The PDK used here is IHP SG13G2 with a modified .lib file: the timing, capacitance and power values were changed, while the .lef, .gds and wire RC files are unchanged. All results below are for the modified .lib, and differ from what the original PDK gives.

`src/rtl/byte_serial_add_seq_pkg.sv`:
```
// byte_serial_add_seq_pkg: shared byte width and FSM encodings for the byte-serial add sequencer
package byte_serial_add_seq_pkg;
    localparam int BYTE_W = 8;
    typedef enum logic [1:0] {
        ST_IDLE = 2'd0,
        ST_RUN  = 2'd1,
        ST_DONE = 2'd2
    } state_t;
endpackage

```
`src/rtl/byte_serial_add_seq.sv`:
```
// byte_serial_add_seq: wide add performed one byte per cycle on an external 8-bit adder slice
// Define BYTE_SERIAL_ADD_SUB_EN to add the in_sub port (A - B via ~B and forced carry-in).
module byte_serial_add_seq
    import byte_serial_add_seq_pkg::*;
#(
    parameter int NBYTES = 4
) (
    input  logic                     clk,
    input  logic                     rst,
    input  logic                     in_valid,
    output logic                     in_ready,
    input  logic [BYTE_W*NBYTES-1:0] in_a,
    input  logic [BYTE_W*NBYTES-1:0] in_b,
    input  logic                     in_cin,
`ifdef BYTE_SERIAL_ADD_SUB_EN
    input  logic                     in_sub,
`endif
    output logic [BYTE_W-1:0]        add_a,
    output logic [BYTE_W-1:0]        add_b,
    output logic                     add_cin,
    input  logic [BYTE_W-1:0]        add_sum,
    input  logic                     add_cout,
    output logic                     out_valid,
    input  logic                     out_ready,
    output logic [BYTE_W*NBYTES-1:0] sum,
    output logic                     c_out
);
    localparam int W  = BYTE_W * NBYTES;
    localparam int IW = $clog2(NBYTES);

    state_t        state, state_n;
    logic [IW-1:0] idx;
    logic [W-1:0]  a_q, b_q;
    logic          carry, sub_q, cin0, accept, run, last;

`ifdef BYTE_SERIAL_ADD_SUB_EN
    // Subtraction is A + ~B + 1, so the first carry is forced high.
    assign cin0 = in_sub | in_cin;
    always_ff @(posedge clk or posedge rst)
        if (rst) sub_q <= 1'b0;
        else if (accept) sub_q <= in_sub;
`else
    assign cin0  = in_cin;
    assign sub_q = 1'b0;
`endif

    assign run       = state == ST_RUN;
    assign accept    = state == ST_IDLE && in_valid;
    assign last      = idx == IW'(NBYTES - 1);
    assign in_ready  = state == ST_IDLE && !rst;
    assign out_valid = state == ST_DONE;
    assign add_a     = run ? a_q[BYTE_W*idx +: BYTE_W] : '0;
    assign add_b     = run ? b_q[BYTE_W*idx +: BYTE_W] ^ {BYTE_W{sub_q}} : '0;
    assign add_cin   = run ? carry : 1'b0;

    always_ff @(posedge clk or posedge rst)
        if (rst) state <= ST_IDLE;
        else state <= state_n;

    always_comb begin
        state_n = state;
        if (accept) state_n = ST_RUN;
        if (run && last) state_n = ST_DONE;
        if (state == ST_DONE && out_ready) state_n = ST_IDLE;
    end

    always_ff @(posedge clk or posedge rst)
        if (rst) begin
            idx   <= '0;
            a_q   <= '0;
            b_q   <= '0;
            carry <= 1'b0;
            sum   <= '0;
            c_out <= 1'b0;
        end else if (accept) begin
            idx   <= '0;
            a_q   <= in_a;
            b_q   <= in_b;
            carry <= cin0;
            sum   <= '0;
        end else if (run) begin
            sum[BYTE_W*idx +: BYTE_W] <= add_sum;
            carry <= add_cout;
            idx   <= idx + 1'b1;
            if (last) c_out <= add_cout;
        end
endmodule

```
`config.mk`:
```
export PLATFORM = ihp-sg13g2
export DESIGN_NAME = byte_serial_add_seq
export DESIGN_NICKNAME = d
export VERILOG_FILES = /design/src/rtl/byte_serial_add_seq_pkg.sv /design/src/rtl/byte_serial_add_seq.sv
export SDC_FILE = /design/constraint.sdc
export NUM_CORES = 1
export LEC_CHECK = 0
export ABC_AREA = 1
export BUFFER_PORTS_ARGS = -buffer_cell sg13g2_buf_2
export CAP_MARGIN = 20
export CORE_MARGIN = 20
export CORE_UTILIZATION = 30
export DETAILED_ROUTE_END_ITERATION = 12
export LIB_FILES = /design/modified/sg13g2_stdcell_typ_1p20V_25C.lib
export PLACE_DENSITY = 0.49
export SYNTH_ARGS = -nofsm -noshare
export SYNTH_HDL_FRONTEND = slang
export SYNTH_SLANG_ARGS = --single-unit
```
`constraint.sdc`:
```
create_clock -name clk -period 5.9 [get_ports clk]
set_input_delay 0.295 -clock clk [delete_from_list [all_inputs] [get_ports clk]]
set_output_delay 0.295 -clock clk [all_outputs]
set_load 0.05 [all_outputs]
```
`ihp-sg13g2_excerpts/config.mk`:
```
# Some lines of ihp-sg13g2/config.mk
# A value set with ?= is a default, which the design's own settings replace.
export DONT_USE_CELLS += \
sg13g2_lgcp_1 \
sg13g2_sighold \
sg13g2_slgcp_1 \
sg13g2_dfrbp_2
export MIN_ROUTING_LAYER    ?= Metal2
export MAX_ROUTING_LAYER    ?= Metal5
```
`ihp-sg13g2_excerpts/tech.lef`:
```
# Some lines of ihp-sg13g2/lef/sg13g2_tech.lef
LAYER Metal2
  TYPE ROUTING ;
  DIRECTION VERTICAL ;
  PITCH 0.48 ;
  WIDTH 0.20 ;
END Metal2
LAYER Metal3
  TYPE ROUTING ;
  DIRECTION HORIZONTAL ;
  PITCH 0.42 ;
  WIDTH 0.20 ;
END Metal3
LAYER Metal4
  TYPE ROUTING ;
  DIRECTION VERTICAL ;
  PITCH 0.48 ;
  WIDTH 0.20 ;
END Metal4
LAYER Metal5
  TYPE ROUTING ;
  DIRECTION HORIZONTAL ;
  PITCH 0.42 ;
  WIDTH 0.20 ;
END Metal5
# Some lines of ihp-sg13g2/lef/sg13g2_stdcell.lef
SITE CoreSite
  CLASS CORE ;
  SIZE 0.48 BY 3.78 ;
END CoreSite
```
`ihp-sg13g2_excerpts/setRC.tcl`:
```
# Some lines of ihp-sg13g2/setRC.tcl
# kohm/um and pF/um, for estimates until the routed wires are extracted.
set_layer_rc -layer Metal2 -resistance 2.53519E-03 -capacitance 1.69121E-04
set_layer_rc -layer Metal3 -resistance 1.54329E-03 -capacitance 1.82832E-04
set_layer_rc -layer Metal4 -resistance 6.31424E-04 -capacitance 1.66454E-04
set_layer_rc -layer Metal5 -resistance 6.84051E-04 -capacitance 8.57431E-05
set_wire_rc -signal -resistance 2.07259E-03 -capacitance 1.73072E-04
set_wire_rc -clock -resistance 2.48603E-03 -capacitance 1.44812E-04
```
`ihp-sg13g2_excerpts/modified/cells.lib`:
```
/* Modified .lib (not the original IHP SG13G2 values) */
/* Excerpt of the modified library that the flow read. Cells: for some kinds of gate, the type with
   the most total area after synthesis (run 1). Some cells of the worst setup path after synthesis
   (run 1) are included. Delay tables are given for some arcs of that path, cut to the rows and
   columns near its slews and loads. Further tables are examples, with their first few index points
   only. Everything else is left out. */
/* /design/modified/sg13g2_stdcell_typ_1p20V_25C.lib (modified) */
library (sg13g2_stdcell_typ_1p20V_25C) {
  delay_model : table_lookup;
  capacitive_load_unit (1,pf);
  leakage_power_unit : "1pW";
  time_unit : "1ns";
  voltage_unit : "1V";
  nom_voltage : 1.2;
  power_lut_template (POWER_7x7ds1) {
    variable_1 : input_transition_time;
    variable_2 : total_output_net_capacitance;
  }
  lu_table_template (TIMING_DELAY_7x7ds1) {
    variable_1 : input_net_transition;
    variable_2 : total_output_net_capacitance;
  }
  power_lut_template (passive_POWER_7x1ds1) {
    variable_1 : input_transition_time;
  }
  cell (sg13g2_and2_1) {
    area : 9.072;
    cell_leakage_power : 92.1987;
    pin (X) {
      direction : "output";
      function : "(A*B)";
      max_capacitance : 0.3;
      timing () {
        related_pin : "A";
        timing_sense : positive_unate;
        timing_type : combinational;
        cell_rise (TIMING_DELAY_7x7ds1) {
          index_1 ("0.0186, 0.0966");
          index_2 ("0.001, 0.0234");
          values ( \
            "0.052375, 0.106715", \
            "0.0778049, 0.132914" \
          );
        }
      }
    }
    pin (A) {
      direction : "input";
      capacitance : 0.00244086;
      rise_capacitance : 0.0024426;
      fall_capacitance : 0.00243911;
    }
    pin (B) {
      direction : "input";
      capacitance : 0.00243468;
      rise_capacitance : 0.00248592;
      fall_capacitance : 0.00238343;
    }
  }
  cell (sg13g2_buf_4) {
    area : 14.5152;
    cell_leakage_power : 296.872;
    pin (X) {
      direction : "output";
      function : "A";
      max_capacitance : 1.2;
      timing () {
        related_pin : "A";
        timing_sense : positive_unate;
        timing_type : combinational;
        cell_rise (TIMING_DELAY_7x7ds1) {
          index_1 ("0.0186, 0.0966");
          index_2 ("0.001, 0.0936");
          values ( \
            "0.0666109, 0.137684", \
            "0.105808, 0.177993" \
          );
        }
      }
    }
    pin (A) {
      direction : "input";
      capacitance : 0.003443;
      rise_capacitance : 0.00358906;
      fall_capacitance : 0.00329695;
    }
  }
  cell (sg13g2_dfrbpq_1) {
    area : 48.9888;
    cell_leakage_power : 689.197;
    pin (Q) {
      direction : "output";
      function : "IQ";
      max_capacitance : 0.3;
      timing () {
        related_pin : "CLK";
        timing_sense : non_unate;
        timing_type : rising_edge;
        cell_rise (TIMING_DELAY_7x7ds1) {
          index_1 ("0.0186, 0.0966, 0.174");
          index_2 ("0.001, 0.0234, 0.039");
          values ( \
            "0.128176, 0.181676, 0.217195", \
            "0.158984, 0.212956, 0.24857", \
            "0.180033, 0.233905, 0.26951" \
          );
        }
      }
    }
    pin (CLK) {
      direction : "input";
      capacitance : 0.00332362;
      rise_capacitance : 0.00356322;
      fall_capacitance : 0.00304408;
      internal_power () {
        rise_power (passive_POWER_7x1ds1) {
          index_1 ("0.0186, 0.0966, 0.174");
          values ( \
            "0.013919, 0.0134322, 0.0134655" \
          );
        }
      }
    }
    pin (D) {
      direction : "input";
      capacitance : 0.00170354;
      rise_capacitance : 0.00169144;
      fall_capacitance : 0.00171566;
    }
    pin (RESET_B) {
      direction : "input";
      capacitance : 0.00610399;
      rise_capacitance : 0.00611591;
      fall_capacitance : 0.00609406;
    }
    ff (IQ,IQN) {
      clear : "RESET_B'";
      clocked_on : "CLK";
      next_state : "D";
    }
  }
  cell (sg13g2_inv_1) {
    area : 5.4432;
    cell_leakage_power : 71.8236;
    pin (Y) {
      direction : "output";
      function : "!(A)";
      max_capacitance : 0.3;
      timing () {
        related_pin : "A";
        timing_sense : negative_unate;
        timing_type : combinational;
        cell_rise (TIMING_DELAY_7x7ds1) {
          index_1 ("0.0186, 0.0966, 0.174");
          index_2 ("0.001, 0.0234, 0.039");
          values ( \
            "0.0187139, 0.0772562, 0.116605", \
            "0.0362484, 0.115915, 0.156831", \
            "0.045008, 0.146537, 0.192226" \
          );
        }
      }
    }
    pin (A) {
      direction : "input";
      capacitance : 0.00338359;
      rise_capacitance : 0.00344466;
      fall_capacitance : 0.00332254;
    }
  }
  cell (sg13g2_nand2_1) {
    area : 7.2576;
    cell_leakage_power : 83.683;
    pin (Y) {
      direction : "output";
      function : "!(A*B)";
      max_capacitance : 0.3;
      timing () {
        related_pin : "A";
        timing_sense : negative_unate;
        timing_type : combinational;
        cell_rise (TIMING_DELAY_7x7ds1) {
          index_1 ("0.0186, 0.0966");
          index_2 ("0.001, 0.0234");
          values ( \
            "0.0233995, 0.0894661", \
            "0.0450168, 0.133398" \
          );
        }
      }
      internal_power () {
        related_pin : "B";
        rise_power (POWER_7x7ds1) {
          index_1 ("0.0186, 0.0966, 0.174");
          index_2 ("0.001, 0.0234, 0.039");
          values ( \
            "0.00184142, 0.0019807, 0.0019574", \
            "0.00169741, 0.0018522, 0.0018571", \
            "0.00180724, 0.00179398, 0.00182901" \
          );
        }
      }
    }
    pin (A) {
      direction : "input";
      capacitance : 0.0024819;
      rise_capacitance : 0.00251777;
      fall_capacitance : 0.00244603;
    }
    pin (B) {
      direction : "input";
      capacitance : 0.00256118;
      rise_capacitance : 0.00266259;
      fall_capacitance : 0.00245977;
    }
  }
  cell (sg13g2_nor2_2) {
    area : 10.8864;
    cell_leakage_power : 215.619;
    pin (Y) {
      direction : "output";
      function : "!(A+B)";
      max_capacitance : 0.3;
    }
    pin (A) {
      direction : "input";
      capacitance : 0.00626759;
      rise_capacitance : 0.00621821;
      fall_capacitance : 0.00631696;
    }
    pin (B) {
      direction : "input";
      capacitance : 0.00605267;
      rise_capacitance : 0.00621121;
      fall_capacitance : 0.00589411;
    }
  }
  cell (sg13g2_nor3_1) {
    area : 9.072;
    pin (Y) {
      direction : "output";
      function : "!(A+B+C)";
      max_capacitance : 0.3;
      timing () {
        related_pin : "C";
        timing_sense : negative_unate;
        timing_type : combinational;
        cell_rise (TIMING_DELAY_7x7ds1) {
          index_1 ("0.0186, 0.0966, 0.174");
          index_2 ("0.039, 0.0648");
          values ( \
            "0.404293, 0.636619", \
            "0.435144, 0.668108", \
            "0.466059, 0.699254" \
          );
        }
      }
    }
    pin (A) {
      direction : "input";
      capacitance : 0.00325186;
      rise_capacitance : 0.00320774;
      fall_capacitance : 0.00329597;
    }
    pin (B) {
      direction : "input";
      capacitance : 0.00326404;
      rise_capacitance : 0.00325366;
      fall_capacitance : 0.00327443;
    }
    pin (C) {
      direction : "input";
      capacitance : 0.00313066;
      rise_capacitance : 0.00321427;
      fall_capacitance : 0.00304705;
    }
  }
  cell (sg13g2_o21ai_1) {
    area : 9.072;
    cell_leakage_power : 82.316;
    pin (Y) {
      direction : "output";
      function : "!((A1+A2)*B1)";
      max_capacitance : 0.3;
      timing () {
        related_pin : "A1";
        timing_sense : negative_unate;
        timing_type : combinational;
        cell_rise (TIMING_DELAY_7x7ds1) {
          index_1 ("0.0186, 0.0966, 0.174");
          index_2 ("0.001, 0.0234");
          values ( \
            "0.0474575, 0.158775", \
            "0.0676973, 0.181783", \
            "0.0808576, 0.201473" \
          );
        }
      }
      internal_power () {
        related_pin : "B1";
        rise_power (POWER_7x7ds1) {
          index_1 ("0.0186, 0.0966");
          index_2 ("0.001, 0.0234");
          values ( \
            "0.00234755, 0.00305944", \
            "0.00213496, 0.00273227" \
          );
        }
      }
    }
    pin (A1) {
      direction : "input";
      capacitance : 0.0028321;
      rise_capacitance : 0.00290991;
      fall_capacitance : 0.00275429;
    }
    pin (A2) {
      direction : "input";
      capacitance : 0.0028061;
      rise_capacitance : 0.00296313;
      fall_capacitance : 0.00264907;
    }
    pin (B1) {
      direction : "input";
      capacitance : 0.00269609;
      rise_capacitance : 0.00277168;
      fall_capacitance : 0.0026205;
    }
  }
}
```
# results with the modified .lib
After elaboration in Yosys (flattened, before gate mapping) --
Cells that the tools add are included.
Storage, ports and cells: register bits after elaboration 102, bits of input ports 78, output and inout bits 52, logic and storage cells 39
Cells by class: add/sub/neg operators 2, equal/unequal tests 3, shift operators 4, muxes and demuxes 13, bitwise logic cells 1, reduce and logical (&&, ||, !) cells 9
Operators by type and width (number):
- $mux W32 | 2
- $shiftx A32 B6 Y8 | 2
- $neg A5 Y34 | 1
- $shift A8 B34 Y32 const A | 1
- $shiftx A8 B34 Y32 | 1
- $bwmux W32 | 1
- $mux W8 | 2
- $mux W2 | 5
- $eq A2 B2 Y1 const B | 2
- $logic_and A1 B1 Y1 | 4
- $mux W1 | 3
- $reduce_and A3 Y1 | 1
- $reduce_bool A3 Y1 | 1
- $add A2 B1 Y2 const B | 1
- $eq A2 B1 Y1 const B | 1
- $logic_not A2 Y1 | 1
- $reduce_bool A2 Y1 | 1
- $logic_not A1 Y1 | 1
- $not A1 Y1 | 1

Longest topological paths before layout --
Gate-level depths: netlist (run 1).
word-level depth 5, depth in mapped cells 7, depth with buffers taken out 6

Worst setup path before layout (run 1) --
OpenSTA, ideal clock, no wires.
path type input -> output, from in rst, to out in_ready, arrival 0.791 ns, data required time 5.605 ns, path slack 4.814 ns, stages 1, path buffers 0, cell sequence nor3_1
On the way: cells in the longest elaborated chain, start to end 2
Ends and longest elaborated chain:
- from (decl) | line byte_serial_add_seq.sv:9 | input logic rst,
- $logic_not A1 Y1 (no source line)
- $logic_and A1 B1 Y1 | line byte_serial_add_seq.sv:50 | assign in_ready = state == ST_IDLE && !rst;
- to (decl) | line byte_serial_add_seq.sv:11 | output logic in_ready,
Every way passes these cells.

Final worst setup path (run 1) --
from reg idx[0], to out add_a[6]
On the way: cells in the longest elaborated chain, start to end 2
Ends and longest elaborated chain:
- from (decl) | line byte_serial_add_seq.sv:32 | logic [IW-1:0] idx;
- from (signal assigned) | line byte_serial_add_seq.sv:84 | idx <= idx + 1'b1;
- $shiftx A32 B6 Y8 | line byte_serial_add_seq.sv:52 | assign add_a = run ? a_q[BYTE_W*idx +: BYTE_W] : '0;
- $mux W8 | line byte_serial_add_seq.sv:52
- to (decl) | line byte_serial_add_seq.sv:18 | output logic [BYTE_W-1:0] add_a,
Every way passes these cells.

Use of the excerpt's cells after synthesis (run 1) --
Instances and area:
- dfrbpq_1 | number 102, area of all instances 4996.9 µm²
- o21ai_1 | number 150, area of all instances 1360.8 µm²
- nand2_1 | number 79, area of all instances 573.4 µm²
- inv_1 | number 102, area of all instances 555.2 µm²
- buf_4 | number 11, area of all instances 159.7 µm²
- nor2_2 | number 3, area of all instances 32.7 µm²
- and2_1 | number 1, area of all instances 9.1 µm²
- nor3_1 | number 1, area of all instances 9.1 µm²
- types not in the excerpt (9) | number 95, area of all instances 950.7 µm²
- all cells | number 544, area of all instances 8647.4 µm²

Cell delays on the worst setup path before layout (run 1) --
OpenSTA, ideal clock, no wires.
Start of the path: path type input -> output, arrival at the input port 0.2950 ns
Arc by arc:
- nor3_1 | pins C->Y, edge in and out fall->rise, slew at the input 0.0000 ns, load capacitance 0.0500 pF, arc delay 0.4959 ns, arrival at the output 0.7909 ns
At the end point: arrival 0.7909 ns, data required time 5.6050 ns, path slack 4.8141 ns

# results with the modified .lib
==> flow_metrics.tcl, run 1 <==
set metrics [dict create \
    root_buffer "buf_8" \
    startpoint_type "flop" \
    status "finished with violations" \
    coreArea_sq_um 28200 \
    wirelength_metal2_microns 11200 \
    grtUsageTotal 0.0638 \
    synth_area_sq_um 8650 \
    grt_start_max_net_pins 17 \
    first_global_vias 4359 \
    path_cells "buf_1, buf_1, nor2_2, buf_1, inv_4, o21ai_1, o21ai_1, inv_1, buf_2" \
    regArea_sq_um 5000 \
    yosysSeqAreaShare 0.578 \
    violations "fanout limit" \
    area_delta_synth_final_pct 24.1 \
    ir_drop_uv 4090 \
    dieArea_sq_um 44000 \
    critPathKind "flop to primary output" \
    antenna_left 0 \
    whs_endpoint "b_q[4]" \
    io_buffers 129 \
    reg2reg_from "state[0]" \
    firstDrtPassIters 4 \
    min_period_over_period 0.289 \
    worstHoldPathCells 3 \
    hold_buffers 0 \
    cts.reportedPaths.clkPinSlew_ps 30 \
    required_ps 5610 \
    post-cts-setup-buffers 0 \
    setup_viol 0 \
    antenna_found_initial 0 \
    synth-warning-count 1 \
    rsz0062_at_grt "false" \
    drive_above_1_share 0.234 \
    crit_family "buffers and inverters" \
    fmax_mhz 586 \
    drc 0 \
    endpoint_kind "primary output" \
    globalplace.congestion 0.534 \
    post_drt_wl_per_cell_microns 28.6 \
    hold_path_class "input pin to flop" \
    clk_latency_ps 270 \
    dpl.hpwl_microns 17300 \
    diodes 0 \
    maxCapViolCount 0 \
    grt-ovfl-total 0 \
    vias_per_cell 5.60 \
    multi_input_area_sq_um 2630 \
    ys_seq_elements 102 \
    clock_path_buffers 2 \
    hold_start "in_b[4]" \
    cts_tree "done" \
    hold_viol_final 0 \
    fin_crit_ps 1710 \
    wl_metal4_microns 202 \
    synthCells 544 \
    crit_fanout 8 \
    tightest_slew_ps 259 \
    cp_slowest_cell "dfrbpq_1" \
    start_util 0.307 \
    num_rows 44 \
    worstPathArrival_ps 1410 \
    relSlewSlack 0.897 \
    critPathBufInv 6 \
    route.metal3.wl_microns 9460 \
    syn_avg_cell_area_sq_um 15.9 \
    finClkSkew_ps 1.95 \
    r2r_end "a_q[10]" \
    die_h_microns 210 \
    slew_viol_final 0 \
    power.density_nw_per_um2 328 \
    numCtsBuffers 17 \
    taps 0 \
    wirelength_microns 20900 \
    drv_fanout 1 \
    cts_resized 0 \
    fin_nets 800 \
    grt_pass1_wl_microns 31200 \
    ctsHtreeMaxLevel 4 \
    clock_sinks 102 \
    fillers 1848 \
    finalPower_uw 3520 \
    rrSetupSlack_ps 4600 \
    cp-startpoint "idx[0]" \
    vias 4085 \
    max_stage_delay_ps 170 \
    path_common_cell "buf_1" \
    dieWidth_microns 210 \
    drt_iter0_drc 180 \
    power.leakage_uw 0.889 \
    syn_nets 622 \
    io_pins 130 \
    ff2ff_path_depth 9 \
    synth.distinct_cells 17 \
    fin_tns_setup_ps 0 \
]
-- cell families after synthesis --
group	Yosys count	synth area share
AOI/OAI and AO/OA	150	0.157
buffers and inverters	138	0.118
and+or+nand+nor	154	0.146
DFF	102	0.578
-- worst min-delay path, delay by kind of cell --
kind / cells / cell delay (ps)
AOI/OAI and AO/OA: 1 / 40
buffers and inverters: 2 / 70
-- per-layer routing --
layer,track usage,vias to the layer above,part of all wire
Metal2,0.159,1846,0.54
Metal5,0,-,0
Metal1,-,2193,-
Metal3,0.102,46,0.45
Metal4,0,0,0.0097
-- through the flow --
step / std cells / hold slack [ps] / cell area [sq um] / setup WS (ps) / utilization
after detailed placement: 703 / 228 / 9840 / 4280 / 0.349
final: 730 / 169 / 10700 / 4190 / 0.381
after CTS: 730 / 149 / 10700 / 4170 / 0.381
after global placement: 703 / 227 / 9840 / 4350 / 0.349
after floorplan: 544 / 216 / 8650 / 3580 / -
after global routing: 730 / 149 / 10700 / 4040 / 0.381
-- synth_stat cells --
cell | number | share of area
buf_2 | 12 | 0.013
nor3_1 | 1 | 0.0010
nand2_2 | 8 | 0.010
inv_2 | 2 | 0.0017
dfrbpq_1 | 102 | 0.58
buf_4 | 11 | 0.018
and2_1 | 1 | 0.0010
inv_1 | 102 | 0.064
inv_4 | 2 | 0.0025
nand3_1 | 57 | 0.060
nand2_1 | 79 | 0.066
buf_8 | 6 | 0.016
nor2_1 | 4 | 0.0034
buf_1 | 3 | 0.0025
nor2b_1 | 1 | 0.0010
nor2_2 | 3 | 0.0038
o21ai_1 | 150 | 0.16
-- registers in the layout, indices dropped and copies added (netlist names) --
signal / cells
a_q: 32
b_q: 32
sum: 32
idx: 2
state: 2
c_out: 1
carry: 1
-- worst max path at each step --
| stage | end | cells past startpoint |
|---|---|---|
| floorplan | a_q[0] | 1 |
| CTS | add_a[5] | 9 |
| detailed placement | b_q[17] | 6 |
| finish | add_a[6] | 9 |
| global placement | b_q[16] | 6 |
| global route | add_a[5] | 9 |
-- area by class of cell --
cell class / count / area share
Clock buffer: 27 / 0.0834
Inverter: 106 / 0.0551
Multi-Input combinational cell: 304 / 0.245
Sequential cell: 102 / 0.466
Timing Repair Buffer: 191 / 0.151
-- power by group --
group          total [uW]  switching, uW  internal, uW
Sequential           1810           92.4          1710
Clock                 751            215           535
Combinational         960            633           327
-- layout by cell type (no fill, tap or decap), types with 3 or more instances in the layout --
cell,instances
o21ai_1,150
buf_1,62
buf_2,129
inv_1,102
nor2_2,3
nor2_1,4
nand2_2,8
buf_16,16
nand3_1,57
dfrbpq_1,102
buf_4,10
nand2_1,79
No activity file was read; power rests on OpenSTA's default activity.
==> inputs of run 2 (changes only) <==
--- a/config.mk
+++ b/config.mk
@@ -5,14 +5,14 @@
 export SDC_FILE = /design/constraint.sdc
 export NUM_CORES = 1
 export LEC_CHECK = 0
-export ABC_AREA = 1
+export ABC_AREA = 0
 export BUFFER_PORTS_ARGS = -buffer_cell sg13g2_buf_2
 export CAP_MARGIN = 20
 export CORE_MARGIN = 20
 export CORE_UTILIZATION = 30
 export DETAILED_ROUTE_END_ITERATION = 12
 export LIB_FILES = /design/modified/sg13g2_stdcell_typ_1p20V_25C.lib
-export PLACE_DENSITY = 0.49
+export PLACE_DENSITY = 0.52
 export SYNTH_ARGS = -nofsm -noshare
 export SYNTH_HDL_FRONTEND = slang
 export SYNTH_SLANG_ARGS = --single-unit
==> constraint.sdc (replaced) <==
create_clock -name clk -period 1.45 [get_ports clk]
set_input_delay 0.0725 -clock clk [delete_from_list [all_inputs] [get_ports clk]]
set_output_delay 0.0725 -clock clk [all_outputs]
set_load 0.05 [all_outputs]
# results with the modified .lib
==> flow_metrics.tcl, run 2 <==
set metrics [dict create \
    status "finished with violations" \
    violations "fanout limit" \
    antenna_left 0 \
    ir_drop_uv 14500 \
    grt-ovfl-total 0 \
    numCtsBuffers 17 \
    critPathKind "flop to primary output" \
    required_ps 1380 \
    taps 0 \
    yosysMostFrequentCell "dfrbpq_1" \
    grtUsageTotal 0.0596 \
    relSlewSlack 0.806 \
    endpoint_kind "primary output" \
    vias 3267 \
    synth_compound_area_frac 0.0511 \
    coreArea_sq_um 26000 \
    drv_fanout 1 \
    final_common_cell "buf_2" \
    min_period_over_period 0.907 \
    crit_fanout 8 \
    clk_latency_ps 270 \
    synth.top_cells.by_count "dfrbpq_1 (102), mux2_1 (66), inv_1 (31)" \
    hold_viol_final 0 \
    grt_pass1_wl_microns 27500 \
    startpoint_type "flop" \
    hold_path_class "input pin to flop" \
    route.metal3.wl_microns 8760 \
    yosysSeqAreaShare 0.619 \
    drive_above_1_share 0.288 \
    dieArea_sq_um 41600 \
    synthCells 327 \
    syn_nets 405 \
    setup_viol 0 \
    clock_sinks 102 \
    synth_comb_area_leader "multiplexers" \
    io_pins 130 \
    antenna_found_initial 0 \
    synthTopCellsByArea "dfrbpq_1 (62%), mux2_1 (15%), mux4_1 (7.6%)" \
    firstDrtPassIters 4 \
    ys.flop_type "dfrbpq_1" \
    num_rows 42 \
    wl_metal4_microns 102 \
    dieWidth_microns 204 \
    synthSimpleGateAreaFrac 0.0537 \
    cts.reportedPaths.clkPinSlew_ps 30 \
    io_buffers 129 \
    syn_avg_cell_area_sq_um 24.7 \
    root_buffer "buf_8" \
    globalplace.congestion 0.564 \
    synth.distinct_cells 21 \
    reg.largest.list "a_q: 32 flops, b_q: 32 flops, sum: 32 flops" \
    rsz0062_at_grt "false" \
    fin_nets 656 \
    final_cell_mix "buf_2 (138), dfrbpq_1 (102), dlygate4sd3_1 (74)" \
    ys_seq_elements 102 \
    finClkSkew_ps 3.18 \
    tightest_slew_ps 486 \
    drt_iter0_drc 113 \
    first_global_vias 3777 \
    dpl.hpwl_microns 14200 \
    drc 0 \
    power.leakage_uw 0.798 \
    fmax_mhz 760 \
    diodes 0 \
    synth_area_sq_um 8070 \
    fin_crit_ps 1320 \
    area_delta_synth_final_pct 42.4 \
    cts_tree "done" \
    maxCapViolCount 0 \
    synth_top_area_cell "dfrbpq_1" \
    slew_viol_final 0 \
    clock_path_buffers 2 \
    synth_top_area_share 0.619 \
    fin_util 0.442 \
    power.density_nw_per_um2 1250 \
    synth_xor_area_frac 0 \
    muxShareOfSynthArea 0.224 \
    fin_tns_setup_ps 0 \
    start_util 0.311 \
    finalPower_uw 14300 \
    wirelength_metal2_microns 9590 \
    wirelength_microns 18500 \
    worstPathArrival_ps 1240 \
    grt_start_max_net_pins 17 \
    synth-warning-count 1 \
    post_drt_wl_per_cell_microns 31.5 \
    vias_per_cell 5.58 \
    die_h_microns 204 \
    ctsHtreeMaxLevel 4 \
]
==> run 2: changes by cell type in the layout (fill, tap and decap cells not counted), moves of 16 or more <==
cell / before / now
nand2_1: 79 / 6
a22oi_1: 0 / 25
nand3_1: 57 / 10
o21ai_1: 150 / 10
mux4_1: 0 / 16
dlygate4sd3_1: 0 / 74
mux2_1: 0 / 66
buf_1: 62 / 42
inv_1: 102 / 30
and2_1: 1 / 23
==> run 2: metrics by stage <==
stage / setup WS (ps) / cell area, sq um / instances / hold slack [ps]
global placement: 338 / 9360 / 481 / 192
global route: 12.0 / 11500 / 586 / 20.2
CTS: 15.7 / 11400 / 580 / 0.0925
finish: 134 / 11500 / 586 / 18.3
detailed placement: 304 / 9360 / 481 / 192
floorplan: 265 / 8070 / 327 / 129
==> run 2: worst paths after layout <==
kind,start,to,slack (ps),depth (start not counted)
min in group asynchronous,rst,a_q[16],50,2
min reg2reg,sum[12],sum[12],230,2
max reg2reg,state[0],sum[15],280,6
max in group asynchronous,rst,a_q[29],920,4
max,idx[0],add_b[0],130,4
min,in_cin,carry,20,3
==> run 2: cells by family (layout without fill, tap and decap cells) <==
group,after synthesis,count (layout)
simple gates,49,49
mux,82,82
flops,102,102
buf+inv,54,313
compound gates,40,40
==> run 2: power by group <==
| part | internal [uW] | total [uW] | switching [uW] |
|---|---|---|---|
| Sequential | 6990 | 7440 | 447 |
| Combinational | 2110 | 3830 | 1720 |
| Clock | 2180 | 3050 | 875 |
==> run 2: layout make-up <==
type	instances	area [sq um]
Clock buffer	27	894
Fill cell	1477	14500
Inverter	31	171
Multi-Input combinational cell	171	2650
Sequential cell	102	5000
Timing Repair Buffer	255	2780
==> run 2: timing repair <==
item	4_1_cts	5_1_grt
resized for setup	0	3
endpoints found under the hold margin	74	2
hold buffers	72	2
setup endpoints to repair	0	9
setup buffers	0	4
==> run 2: layer usage <==
layer | up-vias | track usage | share of wire
Metal2 | 1487 | 0.141 | 0.52
Metal5 | - | 0 | 0
Metal3 | 14 | 0.102 | 0.47
Metal1 | 1766 | - | -
Metal4 | 0 | 0 | 0.0055
==> run 2: worst max-delay path, stage by stage, from the launching register on <==
cell,delay (ps)
dfrbpq_1,230
buf_2,220
mux4_1,320
and2_1,70
buf_2,120
==> inputs of run 3 (changes only) <==
--- a/config.mk
+++ b/config.mk
@@ -9,10 +9,10 @@
 export BUFFER_PORTS_ARGS = -buffer_cell sg13g2_buf_2
 export CAP_MARGIN = 20
 export CORE_MARGIN = 20
-export CORE_UTILIZATION = 30
+export CORE_UTILIZATION = 48
 export DETAILED_ROUTE_END_ITERATION = 12
 export LIB_FILES = /design/modified/sg13g2_stdcell_typ_1p20V_25C.lib
-export PLACE_DENSITY = 0.52
+export PLACE_DENSITY = 0.77
 export SYNTH_ARGS = -nofsm -noshare
 export SYNTH_HDL_FRONTEND = slang
 export SYNTH_SLANG_ARGS = --single-unit
# results with the modified .lib
==> flow_metrics.tcl, run 3 (same netlist as run 2, synthesis figures left out) <==
set metrics [dict create \
    first_global_vias 3739 \
    clk_latency_ps 310 \
    worstSetupEndpoint "add_b[7]" \
    r2r_end "a_q[21]" \
    drv_fanout 1 \
    clock_sinks 102 \
    area_delta_synth_final_pct 37.9 \
    final_cell_mix "buf_2 (138), dfrbpq_1 (102), dlygate4sd3_1 (75)" \
    min_period_over_period 0.919 \
    cts.reportedPaths.clkPinSlew_ps 30 \
    grtUsagemetal4 0.000480 \
    maxCapViolCount 0 \
    critPathBufInv 4 \
    post_drt_wl_per_cell_microns 30.9 \
    grtUsageTotal 0.0848 \
    worst-path-stages 6 \
    ff2ff_path_depth 4 \
    grt_use_metal3 0.135 \
    slew_viol_final 0 \
    vias 3326 \
    worstPathArrival_ps 1260 \
    dpl.hpwl_microns 13000 \
    diodes 0 \
    clock_path_buffers 2 \
    fin_crit_ps 1330 \
    dieArea_sq_um 28800 \
    cts_tree "done" \
    grt_pass1_wl_microns 26800 \
    path_cells "nor2b_2, buf_2, buf_2, buf_1, and2_1, buf_2" \
    setup_viol 0 \
    globalplace.congestion 0.564 \
    finClkSkew_ps 2.86 \
    drive_above_1_share 0.297 \
    vias_per_cell 5.73 \
    reg.largest.list "a_q: 32 flops, b_q: 32 flops, sum: 32 flops" \
    grt_start_max_net_pins 17 \
    fin_ws_ps 117 \
    rsz0062_at_grt "false" \
    endpoint_kind "primary output" \
    rrSetupSlack_ps 310 \
    drt_iter0_drc 195 \
    numCtsBuffers 17 \
    required_ps 1380 \
    tightest_slew_ps 436 \
    root_buffer "buf_4" \
    hold_path_class "input pin to flop" \
    critPathKind "flop to primary output" \
    cp_slowest_cell "dfrbpq_1" \
    pre_cts_slack_ps 312 \
    firstDrtPassIters 4 \
    path_common_cell "buf_2" \
    io_buffers 129 \
    antenna_left 0 \
    drc 0 \
    ir_drop_uv 19500 \
    num_rows 33 \
    grt-ovfl-total 0 \
    antenna_found_initial 0 \
    reg2reg_from "state[0]" \
    fin_tns_setup_ps 0 \
    status "finished with violations" \
    io_pins 130 \
    taps 0 \
    hold_viol_final 0 \
    crit_fanout 8 \
    fin_nets 650 \
    relSlewSlack 0.826 \
    max_stage_delay_ps 200 \
    die_h_microns 170 \
    crit_family "buffers and inverters" \
    fmax_mhz 750 \
    ctsHtreeMaxLevel 4 \
    metal2_usage 0.213 \
    power.density_nw_per_um2 1190 \
    start_util 0.501 \
    violations "fanout limit" \
    dieWidth_microns 170 \
    coreArea_sq_um 16100 \
    wirelength_microns 17900 \
    power.leakage_uw 0.357 \
    cp-startpoint "state[0]" \
    final_common_cell "buf_2" \
    busiest_layer "Metal2" \
    startpoint_type "flop" \
]
[run 3: changes by cell type in the layout (fill, tap and decap cells not counted), sizes merged]
cell	delta
dlygate4sd3	+1
buf	-7
[run 3: worst min-delay path by stage]
stage	endpoint	slack [ps]	cells past startpoint	startpoint
6_report	state[0]	20	3	in_valid
3_5_place_dp	state[1]	190	2	out_ready
2_1_floorplan	state[1]	130	1	out_ready
3_3_place_gp	state[1]	190	2	out_ready
4_1_cts	state[0]	10	3	in_valid
5_1_grt	state[0]	20	3	in_valid
[run 3: through the flow]
step	cell area (sq um)	util	power, uW	instances	hold WS [ps]
floorplan	8070	-	10200	327	129
global placement	9360	0.581	11100	478	187
detailed placement	9360	0.581	11200	478	193
CTS	11100	0.691	13300	580	11.6
global route	11100	0.691	13700	580	21.6
finish	11100	0.691	13300	580	17.5
[run 3: worst min-delay path, stage by stage]
cell and delay [ps]:
buf_2 80, a21oi_1 100, nor2_1 40
[run 3: per-layer routing]
metal / vias to the layer above / routed length [microns] / share of wire
Metal2: 1522 / 9540 / 0.53
Metal3: 57 / 8120 / 0.45
Metal5: - / 0 / 0
Metal1: 1747 / - / -
Metal4: 0 / 283 / 0.016
[run 3: layout make-up]
type	instances	area, sq um
clock buffer	27	537
fill	678	4970
inverter	31	171
multi-input combinational	171	2650
sequential	102	5000
timing repair buffer	249	2780
[run 3: repair_timing]
action / CTS / global route
setup endpoints to repair: 0 / 14
hold endpoints to repair: 95 / 0
setup buffers: 0 / 0
hold buffers: 75 / 0
resized for setup: 0 / 4
[run 3: where the power goes]
part	internal (uW)	switching [uW]
combinational	2110	1740
sequential	6980	445
clock	1240	753
